==> config.mk <==
export PLATFORM = ihp-sg13g2
export DESIGN_NAME = pipe_hazard_ctrl
export DESIGN_NICKNAME = d
export VERILOG_FILES = /design/src/rtl/core_pkg.sv /design/src/rtl/load_use_detect.sv /design/src/rtl/pipe_hazard_ctrl.sv
export SDC_FILE = /design/constraint.sdc
export NUM_CORES = 1
export LEC_CHECK = 0
export BUFFER_PORTS_ARGS = -buffer_cell sg13g2_buf_1
export CAP_MARGIN = 20
export CORE_AREA = 18 18 81 84
export CTS_BUF_LIST = sg13g2_buf_4 sg13g2_buf_8
export DETAILED_ROUTE_END_ITERATION = 8
export DIE_AREA = 0 0 99 102
export MAX_ROUTING_LAYER = Metal4
export PLACE_DENSITY_LB_ADDON = 0.05
export SKIP_CTS_REPAIR_TIMING = 1
export SKIP_LAST_GASP = 1
export SYNTH_ARGS = -nofsm -noshare
export SYNTH_HDL_FRONTEND = slang
export SYNTH_SLANG_ARGS = --single-unit
==> constraint.sdc <==
create_clock -name clk -period 1.2 [get_ports clk]
set_input_delay 0.12 -clock clk [delete_from_list [all_inputs] [get_ports clk]]
set_output_delay 0.12 -clock clk [all_outputs]
set_load 0.02 [all_outputs]
==> src/rtl/core_pkg.sv <==
// Shared core definitions: hazard-control FSM states, divider wait default and
// register-index width.
package core_pkg;

  localparam int REG_IDX_W       = 5;
  localparam int DIV_MAX_CYC_DEF = 34;

  typedef enum logic [1:0] {
    ST_RUN      = 2'd0,
    ST_DIV_WAIT = 2'd1,
    ST_REDIRECT = 2'd2
  } hz_state_e;

endpackage

==> src/rtl/load_use_detect.sv <==
// Combinational load-use hazard detector: flags an ID source that depends on a
// load still sitting in EXE.
module load_use_detect
  import core_pkg::*;
(
  input  logic [REG_IDX_W-1:0] id_rsA_i,
  input  logic [REG_IDX_W-1:0] id_rsB_i,
  input  logic                 id_use_rsA_i,
  input  logic                 id_use_rsB_i,
  input  logic [REG_IDX_W-1:0] exe_rd_i,
  input  logic                 exe_wr_en_i,
  input  logic                 exe_is_load_i,
  output logic                 hazard_o
);

  logic match_a;
  logic match_b;

  assign match_a = id_use_rsA_i & (id_rsA_i == exe_rd_i);
  assign match_b = id_use_rsB_i & (id_rsB_i == exe_rd_i);

  // x0 is hardwired zero, so a load targeting it never produces a dependency.
  assign hazard_o = exe_is_load_i & exe_wr_en_i & (exe_rd_i != '0) & (match_a | match_b);

endmodule

==> src/rtl/pipe_hazard_ctrl.sv <==
// Central stall/flush control for the 5-stage pipeline (load-use, redirect, divide wait).
// Optional performance counters are enabled by defining HAZARD_PERF_CNT_EN.
module pipe_hazard_ctrl
  import core_pkg::*;
#(
  parameter int DIV_MAX_CYC = DIV_MAX_CYC_DEF,
  parameter int PERF_W      = 32
) (
  input  logic                 clk,
  input  logic                 nrst,
  input  logic [REG_IDX_W-1:0] id_rsA,
  input  logic [REG_IDX_W-1:0] id_rsB,
  input  logic                 id_use_rsA,
  input  logic                 id_use_rsB,
  input  logic [REG_IDX_W-1:0] exe_rd,
  input  logic                 exe_wr_en,
  input  logic                 exe_is_load,
  input  logic                 exe_br_taken,
  input  logic                 exe_div_start,
  input  logic                 div_done,
  output logic                 if_stall,
  output logic                 id_stall,
  output logic                 exe_stall,
  output logic                 if_id_flush,
  output logic                 id_exe_flush,
  output logic                 exe_mem_flush,
  output logic                 div_timeout,
  output logic [1:0]           state
`ifdef HAZARD_PERF_CNT_EN
  ,
  output logic [PERF_W-1:0]    perf_stall_cyc,
  output logic [PERF_W-1:0]    perf_flush_cnt
`endif
);

  localparam int CNT_W = $clog2(DIV_MAX_CYC + 1);
  localparam logic [CNT_W-1:0] CNT_MAX = CNT_W'(DIV_MAX_CYC);

  hz_state_e        state_q, state_d;
  logic [CNT_W-1:0] cnt_q, cnt_d;
  logic             tmo_q, tmo_d;
  logic             lu_hazard;

  logic ifs_c, ids_c, exs_c, ifidf_c, idexf_c, exmemf_c;

  load_use_detect u_lud (
    .id_rsA_i      (id_rsA),
    .id_rsB_i      (id_rsB),
    .id_use_rsA_i  (id_use_rsA),
    .id_use_rsB_i  (id_use_rsB),
    .exe_rd_i      (exe_rd),
    .exe_wr_en_i   (exe_wr_en),
    .exe_is_load_i (exe_is_load),
    .hazard_o      (lu_hazard)
  );

  always_comb begin
    state_d  = state_q;
    cnt_d    = cnt_q;
    tmo_d    = tmo_q;
    ifs_c    = 1'b0;
    ids_c    = 1'b0;
    exs_c    = 1'b0;
    ifidf_c  = 1'b0;
    idexf_c  = 1'b0;
    exmemf_c = 1'b0;
    unique case (state_q)
      ST_RUN: begin
        if (exe_br_taken) begin
          ifidf_c = 1'b1;
          idexf_c = 1'b1;
          state_d = ST_REDIRECT;
        end else if (exe_div_start) begin
          ifs_c    = 1'b1;
          ids_c    = 1'b1;
          exs_c    = 1'b1;
          exmemf_c = 1'b1;
          cnt_d    = CNT_W'(1);
          state_d  = ST_DIV_WAIT;
        end else if (lu_hazard) begin
          ifs_c   = 1'b1;
          ids_c   = 1'b1;
          idexf_c = 1'b1;
        end
      end
      // The synchronous imem still delivers one wrong-path fetch after a redirect.
      ST_REDIRECT: begin
        ifidf_c = 1'b1;
        state_d = ST_RUN;
      end
      ST_DIV_WAIT: begin
        if (div_done) begin
          cnt_d   = '0;
          state_d = ST_RUN;
        end else begin
          ifs_c    = 1'b1;
          ids_c    = 1'b1;
          exs_c    = 1'b1;
          exmemf_c = 1'b1;
          cnt_d    = (cnt_q >= CNT_MAX) ? cnt_q : cnt_q + CNT_W'(1);
          if (cnt_d >= CNT_MAX) tmo_d = 1'b1;
        end
      end
      default: state_d = ST_RUN;
    endcase
  end

  always_ff @(posedge clk) begin
    if (!nrst) begin
      state_q <= ST_RUN;
      cnt_q   <= '0;
      tmo_q   <= 1'b0;
    end else begin
      state_q <= state_d;
      cnt_q   <= cnt_d;
      tmo_q   <= tmo_d;
    end
  end

  // Outputs are forced low while reset is asserted so no stale stall escapes.
  assign if_stall      = nrst & ifs_c;
  assign id_stall      = nrst & ids_c;
  assign exe_stall     = nrst & exs_c;
  assign if_id_flush   = nrst & ifidf_c;
  assign id_exe_flush  = nrst & idexf_c;
  assign exe_mem_flush = nrst & exmemf_c;
  assign div_timeout   = tmo_q;
  assign state         = state_q;

`ifdef HAZARD_PERF_CNT_EN
  logic [PERF_W-1:0] stall_cyc_q;
  logic [PERF_W-1:0] flush_cnt_q;

  always_ff @(posedge clk) begin
    if (!nrst) begin
      stall_cyc_q <= '0;
      flush_cnt_q <= '0;
    end else begin
      if (if_stall) stall_cyc_q <= stall_cyc_q + PERF_W'(1);
      if ((state_q == ST_RUN) && exe_br_taken) flush_cnt_q <= flush_cnt_q + PERF_W'(1);
    end
  end

  assign perf_stall_cyc = stall_cyc_q;
  assign perf_flush_cnt = flush_cnt_q;
`else
  // Performance counters compiled out.
`endif

endmodule

==> results.txt, run 1 <==
* N_diodes: 0
- Pwr/cell area: 447 nW/um^2
* Average via count per standard cell: between 4 and 5
* Number of remaining DRC errors: 0
- Between clock sinks in the finished design, the worst skew comes to 3.70 ps.
- Starting density of the core: 0.293
- The first detailed-routing pass ran for 4 iterations.
* All-layer global routing usage: 0.0515
- WP data arrival: between 1000 and 1500 ps
- Clock tree from TritonCTS: built
- RePlAce Congestion: ~0.7
- Post-synth design cell area: 1170 um^2
- Max capacitance violation total: 0
- Clock-pin slew was measured on the worst setup and hold paths at 40 ps.
- Synthesis produced 85 cells.
- Yosys attributes the largest share of cell area to sg13g2_dfrbpq_1 (38%), sg13g2_xor2_1 (9.9%), sg13g2_inv_1 (5.1%).
* Number of design-rule violations left by the first detailed-router iteration: 24
- R2r worst-path depth: 4
- Peak VDD IR: between 1 and 1.5 mV
* Type of the setup path with the least slack: reg2out
* Filler cells: 278
* Worst hold path stage count: 3
- Worst EP required: 1080 ps
- Sequential-to-total area share from yosys stat: 0.376
* Aggregate negative setup slack: 0 ps
* Number of failing setup endpoints in the final timing report: 0
- Outcome: completed
- First-pass GRT wire length: 3970 um
* Share of the synthesized area in the top cell type: 0.376
- Remaining max-slew budget at the tightest pin: 0.920
* Final number of hold-violating endpoints: 0
* Slew at the pin with the worst max-slew slack: 201 ps
- Share of the core filled with cells: 0.385
- Compared with the post-synthesis result, the final layout area differs by 31.4%.
* Largest incremental delay on the critical path: 190 ps
* Via count of the first global-routing pass: ~680
* Category of the worst setup path launch point: flip-flop
- CTS built an H-tree with a depth of 1.
* Seq cells post-synth: 9
- The synthesized design spends more area on one cell type than any other, namely sg13g2_dfrbpq_1.
* DP Wirelength: 2100 um
* Static leakage power: 156 nW
* Full die area: ~10000 um^2
- Setup repair after global routing could not meet its margin everywhere.
- The count of nets left with antenna violations once routing finished came out at 0.
* Remaining global-route overflow: 0
- Routed length per instance: 19.5 um
- Total via count after detailed routing: 635
- The later pin in the worst-skew pair is clocked with a latency of 170 ps.
- Highest Clock Rate: ~880 MHz
* Number of library cell types mapped by synthesis: 26
- Fraction of final layout cells sized beyond drive strength 1: 0.0923
- Clock tree synthesis inserted a total of 3 buffers.
* Root buffer selected by CTS: sg13g2_buf_4
- Across the placement rows, the number of tap cells is 0.
* Vertical extent of the die: between 100 and 150 um
* Nets: about 160
* Maximum clock insertion buffer count: 2
* Initial antenna violation count: 0
* Horizontal die dimension: about 99 um
- Overall power after layout: about 0.00069 W
* Kind of end point of the critical path: output pin
- Crit share post-route: 0.951
- Maximum net fanout on the critical path: 4
* Number of synthesis warnings: 1
- Number of top-level design ports: 33
- Syn_area_per_cell: between 10 and 15 um^2
* Number of max-slew violations in the final report: 0
* Input/output buffers: 32
- Critical-path cell list: nand2b_2 > nor2_2 > nand4_1 > a21o_1 > o21ai_1 > buf_2
* Num rows: 17
- Placeable core area: 4010 um^2
- Wires add up to 2540 um.
* Slowest cell on crit path: sg13g2_dfrbpq_2
* Number of max-fanout violations in the final report: 0
* Sinks on Clock Net: 9
- The clock period could shrink to between 1000 and 1500 ps.
- Largest net degree at the start of global routing: 9
- Worst hold-check path type: in2reg
==> power by group <==
part           total (W)  internal (W)  switching, W
logic           0.000105     0.0000468     0.0000585
registers       0.000419      0.000414    0.00000516
clock network   0.000164     0.0000941     0.0000699
total           0.000689      0.000555      0.000134
==> logic make-up after synthesis <==
| logic type | synth area share |
|---|---|
| DFF | 0.376 |
| other | 0.00618 |
| xor gates and xnor gates | 0.124 |
| muxes | 0.0155 |
| and+or+nand+nor | 0.274 |
| buffers and inverters | 0.0634 |
| AOI/OAI and AO/OA | 0.142 |
==> state kept, by name, summed over array words and instances, names as in the netlist <==
signal	flops
state	2
cnt_q	6
div_timeout	1
==> synthesized netlist by cell type <==
library cell     count
sg13g2_and2_1        1
sg13g2_a21o_1        1
sg13g2_nor2b_1       1
sg13g2_nor2_2        1
sg13g2_nor2_1        8
sg13g2_buf_1         2
sg13g2_o21ai_1       6
sg13g2_mux2_1        1
sg13g2_xor2_1        8
sg13g2_a221oi_1      2
sg13g2_or2_1         1
sg13g2_nand2_1       3
sg13g2_nand3_1       3
sg13g2_a21oi_1       5
sg13g2_nor4_1        4
sg13g2_tiehi         1
sg13g2_nand4_1       3
sg13g2_nand3b_1      1
sg13g2_nand2b_1      5
sg13g2_nor3_1        3
sg13g2_dfrbpq_1      9
sg13g2_a22oi_1       1
sg13g2_xnor2_1       2
sg13g2_inv_1        11
sg13g2_a21oi_2       1
sg13g2_nand2b_2      1
==> layout by cell type (no fill, tap or decap), types with 2 or more instances in the layout <==
master	count
sg13g2_buf_4	3
sg13g2_nor2_2	2
sg13g2_nand4_1	3
sg13g2_nor4_1	4
sg13g2_buf_1	33
sg13g2_a21oi_1	5
sg13g2_xor2_1	8
sg13g2_nand2b_2	2
sg13g2_nand3_1	3
sg13g2_nand2b_1	4
sg13g2_tiehi	9
sg13g2_inv_1	12
sg13g2_xnor2_1	2
sg13g2_buf_2	2
sg13g2_o21ai_1	6
sg13g2_nor2_1	7
sg13g2_nand2_1	3
sg13g2_dfrbpq_1	8
sg13g2_nor3_1	2
sg13g2_a221oi_1	2
==> final timing paths <==
path	startpoint	end	slack [ps]
worst min register to register	div_timeout$_SDFFE_PN0P_	div_timeout$_SDFFE_PN0P_	290
worst max-delay path	state[0]$_SDFFE_PN0P_	id_stall	60
worst min-delay path	nrst	cnt_q[1]$_SDFFE_PN0P_	130
worst max register to register	cnt_q[5]$_SDFFE_PN0P_	cnt_q[5]$_SDFFE_PN0P_	230
==> through the flow <==
step,setup WS [ps],area [um^2],std cells,hold slack [ps]
2_1_floorplan,37.4,1240,93,202
3_3_place_gp,86.4,1460,123,282
3_5_place_dp,61.9,1460,123,283
4_1_cts,-26.4,1510,127,125
5_1_grt,-64.4,1540,130,149
6_report,58.4,1540,130,134
==> layer usage <==
metal   wire length [um]  part of all wire  global-route usage
Metal4                22            0.0087                   0
Metal5                 0                 0                   -
Metal2              1360              0.53              0.0893
Metal3              1160              0.46              0.0624
==> worst max-delay path, delay by kind of cell (launching register included) <==
family / cells / cell delay [ps]
buffers and inverters: 1 / 130
AOI/OAI and AO/OA: 2 / 260
DFF: 1 / 190
and+or+nand+nor: 3 / 270
==> layout make-up <==
cell class / count / area (um^2) / area share
clock buffers: 3 / 43.5 / 0.0282
clock inverters: 1 / 5.44 / 0.00353
inverters: 11 / 59.9 / 0.0388
multi-input cells: 62 / 668 / 0.433
flip-flops and latches: 9 / 443 / 0.287
tie cells: 9 / 65.3 / 0.0424
repair buffers: 35 / 258 / 0.167
No activity file was read; power rests on OpenSTA's default activity.
==> inputs of run 2 (changes only) <==
--- a/config.mk
+++ b/config.mk
@@ -8,7 +8,7 @@
 export BUFFER_PORTS_ARGS = -buffer_cell sg13g2_buf_1
 export CAP_MARGIN = 20
 export CORE_AREA = 18 18 81 84
-export CTS_BUF_LIST = sg13g2_buf_4 sg13g2_buf_8
+export CTS_BUF_LIST = sg13g2_buf_2
 export DETAILED_ROUTE_END_ITERATION = 8
 export DIE_AREA = 0 0 99 102
 export MAX_ROUTING_LAYER = Metal4
==> run 2 against run 1 <==
  * Worst hold slack better by 5.2 ps
  * Clock skew rose by 3.9 ps
  * Via count did not move
  * Fmax up 0.49%
  * Utilization decreased by 0.41 points
  * Non-clock buffer count did not move
  * Sequential power about the same
  * Sequential share of layout area increased by 0.31 points
  * Critical endpoint unchanged
==> results.txt, run 2 (synthesis gave the netlist of run 1 again) <==
- The run finished with clean final reports.
- In this run the number of H-tree levels came out at 1.
- Flop pwr share: 0.652
* Maximum net fanout on the critical path: 3
- The congestion estimate from routability-driven global placement came to a little over 0.7.
* Smallest hold slack: 139 ps
- Number of failing setup endpoints in the final timing report: 0
- Crit share post-route: 0.947
- In this run the core area contains 17 standard-cell rows.
- Number of max-fanout violations in the final report: 0
- Entering global routing, the biggest net connects 9 pins.
- Worst setup skew after layout: 7.58 ps
- DP Wirelength: 2100 um
- At the worst endpoint, the required time is 1080 ps.
* Clock-pin transition on the worst setup and hold timing paths: roughly 60 ps
- Slowest cell on crit path: sg13g2_nor4_1
- The core region is 4010 um^2.
- Clock insertion delay at the later pin of the skew report: 160 ps
- The share of total power dissipated in the clock network is 0.184.
* RSZ-0062 raised after global routing: true
* Number of flip-flops under the largest register name: 6
- The number of clock buffers added by TritonCTS is 3.
* Root buffer selected by CTS: sg13g2_buf_2
* Static leakage power: 156 nW
- The initial utilization of the core area, before any placement, comes to 0.293.
* Number of top-level design ports: 33
- The max-slew violation count is 0.
- The number of global-route vias before repair came to 682.
- Input/output buffers: 32
* WP data arrival: a little over 1000 ps
* Commonest non-fill, non-tap cell in the layout: sg13g2_buf_1
- Maximum clock insertion buffer count: 2
- STA classifies the critical path endpoint as an output pin.
* Fraction of final layout cells sized beyond drive strength 1: 0.0923
* Category of the worst setup path launch point: input port
- Critical-path cell list: buf_1 > xor2_1 > nor4_1 > nand3_1 > a21o_1 > o21ai_1 > buf_2
* Fraction of power spent switching nets: 0.201
- Initial antenna violation count: 0
- Horizontal die dimension: around 100 um
- After detailed routing, the average wire length per cell comes to 19.4 um.
- All-layer global routing usage: 0.0510
- Highest Clock Rate: 880 MHz
- Final number of hold-violating endpoints: 0
- Average via count per standard cell: between 4 and 5
* Slew at the pin with the worst max-slew slack: around 200 ps
* N_diodes: 0
- Switch Pwr: roughly 0.00013 W
* Max capacitance violation total: 0
* Clock tree from TritonCTS: built
* Full die area: 10100 um^2
- Summing over every cut layer, the via total after detailed routing is 635.
- The first global-routing pass estimated 3950 um of wire.
* Number of design-rule violations left by the first detailed-router iteration: 19
- The floorplan step set the die height to 102 um.
- From synthesis to final layout, the design area changed by 30.0%.
* Peak VDD IR: 1.28 mV
- Number of remaining DRC errors: 0
* Commonest cells after routing, fill and taps aside: sg13g2_buf_1 (33), sg13g2_inv_1 (12), sg13g2_tiehi (9)
* Sinks on Clock Net: 9
- In this run the power density over the cells is around 420 nW/um^2.
- Share of the core filled with cells: 0.381
* Type of the setup path with the least slack: in2out
- Detail Route Antenna Nets: 0
* Overall power after layout: 0.000640 W
- Post-route minimum period: 1140 ps
- Pre-Repair DR Iteration Count: 4
- Worst hold-check path type: in2reg
* Remaining global-route overflow: 0
- Largest incremental delay on the critical path: 180 ps
- Remaining max-slew budget at the tightest pin: 0.919
* Register with the most flip-flops: cnt_q
- Combinational cell fraction of total power: 0.164
- WL final: 2520 um
- The internal power of the cells totals 0.000511 W.
- Nets: 155
- Number of tap cells inserted: 0
[run 2: path summary, 6_finish.rpt]
kind | from | end | slack, ps | cells past startpoint
min reg2reg | div_timeout$_SDFFE_PN0P_ | div_timeout$_SDFFE_PN0P_ | 290 | 2
max | exe_rd[4] | id_stall | 60 | 7
max reg2reg | cnt_q[5]$_SDFFE_PN0P_ | cnt_q[5]$_SDFFE_PN0P_ | 220 | 4
min | nrst | cnt_q[1]$_SDFFE_PN0P_ | 140 | 3
[run 2: area by class of cell]
type                       count  area [um^2]
tie                            9         65.3
clock buffer                   3         27.2
inverter                      11         59.9
multi-input combinational     62          668
clock inverter                 1         5.44
fill                         281         2480
timing repair buffer          35          258
sequential                     9          443
[run 2: stage by stage]
step / instance area [um^2] / setup slack [ps] / setup TNS, ps / cells
floorplan: 1240 / 37.4 / 0 / 93
global route: 1530 / -67.7 / -131 / 130
detailed placement: 1460 / 61.9 / 0 / 123
CTS: 1490 / -24.3 / -48.1 / 127
global placement: 1460 / 86.4 / 0 / 123
finish: 1530 / 64.0 / 0 / 130
[run 2: power groups by stage]
stage	registers (W)	clock network, W	logic, W
6_report	0.000417	0.000118	0.000105
3_5_place_dp	0.000424	0	0.0000997
2_1_floorplan	0.000424	0	0.0000590
4_1_cts	0.000416	0.000126	0.000100
5_1_grt	0.000417	0.000136	0.000116
3_3_place_gp	0.000424	0	0.000100
[run 2: layer usage]
| layer | track usage | wire length (um) |
|---|---|---|
| Metal5 | - | 0 |
| Metal3 | 0.0624 | 1160 |
| Metal4 | 0 | 50 |
| Metal2 | 0.0874 | 1310 |
[run 2: critical path, delay by kind of cell]
family	cells	cell delay, ps
and+or+nand+nor	2	300
buffers and inverters	2	210
AOI/OAI and AO/OA	2	260
xor gates and xnor gates	1	110
==> inputs of run 3 (changes only) <==
--- a/config.mk
+++ b/config.mk
@@ -13,6 +13,8 @@
 export DIE_AREA = 0 0 99 102
 export MAX_ROUTING_LAYER = Metal4
 export PLACE_DENSITY_LB_ADDON = 0.05
+export REMOVE_ABC_BUFFERS = 1
+export SETUP_SLACK_MARGIN = 0.5
 export SKIP_CTS_REPAIR_TIMING = 1
 export SKIP_LAST_GASP = 1
 export SYNTH_ARGS = -nofsm -noshare
==> run 3 against run 2 <==
  * Largest power group unchanged
  * Clock-buffer cell count is the same
  * Utilization grew 3.2 points
  * Cell count grew 11%
==> results.txt, run 3 (synthesis gave the netlist of run 1 again) <==
- Compared with the post-synthesis result, the final layout area differs by 41.0%.
* Number of tap cells inserted: 0
* Clock power share: 0.187
- Total via count after detailed routing: 702
* Metal2 wire length: 1570 um
* Outcome: completed
- Placeable core area: 4010 um^2
- Final number of hold-violating endpoints: 0
- After clock tree synthesis, the clock-pin slew on the worst setup and hold paths is roughly 60 ps.
- Counting every sink on the clock net gives 9.
- Headroom to the max-slew limit came out at 0.924.
- The library cell used most frequently in the layout, excluding fill and tap cells, is sg13g2_buf_1.
- Register with the most flip-flops: cnt_q
- Before CTS, the worst setup slack after placement is 82.3 ps.
- Smallest hold slack: 134 ps
- Num rows: 17
- Metal4 wire len: approximately 29 um
- The count of nets left with antenna violations once routing finished came out at 0.
* Type of the setup path with the least slack: reg2out
* Fraction of power spent switching nets: 0.207
* Number of remaining DRC errors: 0
* Via count of the first global-routing pass: a little over 700
- Highest Clock Rate: 873 MHz
- RePlAce Congestion: 0.704
- R2r worst-path depth: 7
* Commonest cells after routing, fill and taps aside: sg13g2_buf_1 (42), sg13g2_inv_1 (12), sg13g2_buf_2 (10)
- Number of max-fanout violations in the final report: 0
- Filler cells: 268
- The register with the most flip-flops in the layout has 6 of them.
- After detailed routing, the average wire length per cell comes to 19.7 um.
- Crit share post-route: 0.955
- Kind of end point of the critical path: output pin
* Fraction of final layout cells sized beyond drive strength 1: 0.167
- Number of failing setup endpoints in the final timing report: 0
- Summed over all nets, the switching power comes to around 0.00014 W.
- Nets: 169
* Number of max-slew violations in the final report: 0
* All-layer global routing usage: 0.0517
* Root buffer selected by CTS: sg13g2_buf_2
- Summed over all failing endpoints, the final setup total negative slack is 0 ps.
- For the worst-skew pair, the clock arrives at the later sink with an insertion delay of 160 ps.
* Routed Metal3 length: 1230 um
- The initial utilization of the core area, before any placement, comes to 0.293.
* Category of the worst setup path launch point: flip-flop
* Num CTS Buffers: 3
- Full die area: between 10000 and 15000 um^2
* Worst hold-check path type: in2reg
- TritonCTS built the clock tree.
* First-pass GRT wire length: 4010 um
- 33 I/O pins were placed.
* Slew at the pin with the worst max-slew slack: roughly 190 ps
* Internal power contribution: 0.000518 W
* WL final: 2840 um
- Average via count per standard cell: 4.88
- Pwr/cell area: 395 nW/um^2
- The share of total power dissipated in sequential elements is 0.640.
* Initial antenna violation count: 0
- H-tree depth: 1
- Post-route minimum period: 1150 ps
- The worst hold path passes through 3 cells.
* N_diodes: 0
- In this run the worst path has a maximum fanout of 4.
- Largest net degree at the start of global routing: 9
- The die is about 100 um tall.
- WP data arrival: 1030 ps
- Data on the critical path is required at its endpoint by 1080 ps.
* Static leakage power: 151 nW
- RSZ-0062 raised after global routing: true
- Between clock sinks in the finished design, the worst skew comes to roughly 8 ps.
- In this run the horizontal extent of the chip is 99 um.
* Pre-Repair DR Iteration Count: 4
- In this run the tool buffered the top-level ports with 32 buffer cells.
* Maximum clock insertion buffer count: 2
- After legalization and detailed placement, the total HPWL measured about 2100 um.
- Max capacitance violation total: 0
- The first routing iteration left 33 violations.
* Remaining global-route overflow: 0
* Combinational cell fraction of total power: 0.173
* Peak VDD IR: 1.85 mV
- Least setup slack across all paths after layout: between 50 and 60 ps
-- run 3: cell types whose count changed in the layout (fill, tap and decap cells not counted), sizes merged --
cell and delta:
buf +14
-- run 3: worst paths after layout --
kind,startpoint,slack (ps),end
max,state[0]$_SDFFE_PN0P_,50,if_stall
min,nrst,130,cnt_q[1]$_SDFFE_PN0P_
max reg2reg,state[0]$_SDFFE_PN0P_,260,cnt_q[3]$_SDFFE_PN0P_
min reg2reg,div_timeout$_SDFFE_PN0P_,300,div_timeout$_SDFFE_PN0P_
-- run 3: layer usage --
metal,global-route usage,part of all wire,vias up
Metal5,-,0,-
Metal3,0.0613,0.43,10
Metal4,0,0.010,0
Metal1,-,-,402
Metal2,0.0912,0.56,290
-- run 3: worst max-delay path, stage by stage, from the launching register on --
cell	delay [ps]
sg13g2_dfrbpq_2	200
sg13g2_inv_1	60
sg13g2_mux2_1	180
sg13g2_nor3_1	170
sg13g2_inv_1	70
sg13g2_o21ai_1	60
sg13g2_buf_2	130
-- run 3: final cells by class --
| type | instances | area, um^2 | area share |
|---|---|---|---|
| Timing Repair Buffer | 49 | 368 | 0.223 |
| Tie cell | 9 | 65.3 | 0.0395 |
| Inverter | 11 | 59.9 | 0.0362 |
| Clock buffer | 3 | 27.2 | 0.0164 |
| Clock inverter | 1 | 5.44 | 0.00329 |
| Sequential cell | 9 | 454 | 0.274 |
| Multi-Input combinational cell | 62 | 675 | 0.408 |
-- run 3: power groups by stage --
stage / registers (W) / logic [W] / clock network, W
2_1_floorplan: 0.000424 / 0.0000571 / 0
3_3_place_gp: 0.000424 / 0.0000999 / 0
3_5_place_dp: 0.000424 / 0.000100 / 0
4_1_cts: 0.000416 / 0.000101 / 0.000129
5_1_grt: 0.000418 / 0.000124 / 0.000145
6_report: 0.000418 / 0.000113 / 0.000122
-- run 3: metrics by stage --
stage,cell area [um^2],utilization,instances,power [W]
after detailed placement,1460,0.363,124,0.000524
after global placement,1460,0.363,124,0.000523
final,1650,0.413,144,0.000653
after global routing,1650,0.413,144,0.000687
after floorplan,1220,-,91,0.000481
after CTS,1490,0.371,128,0.000646
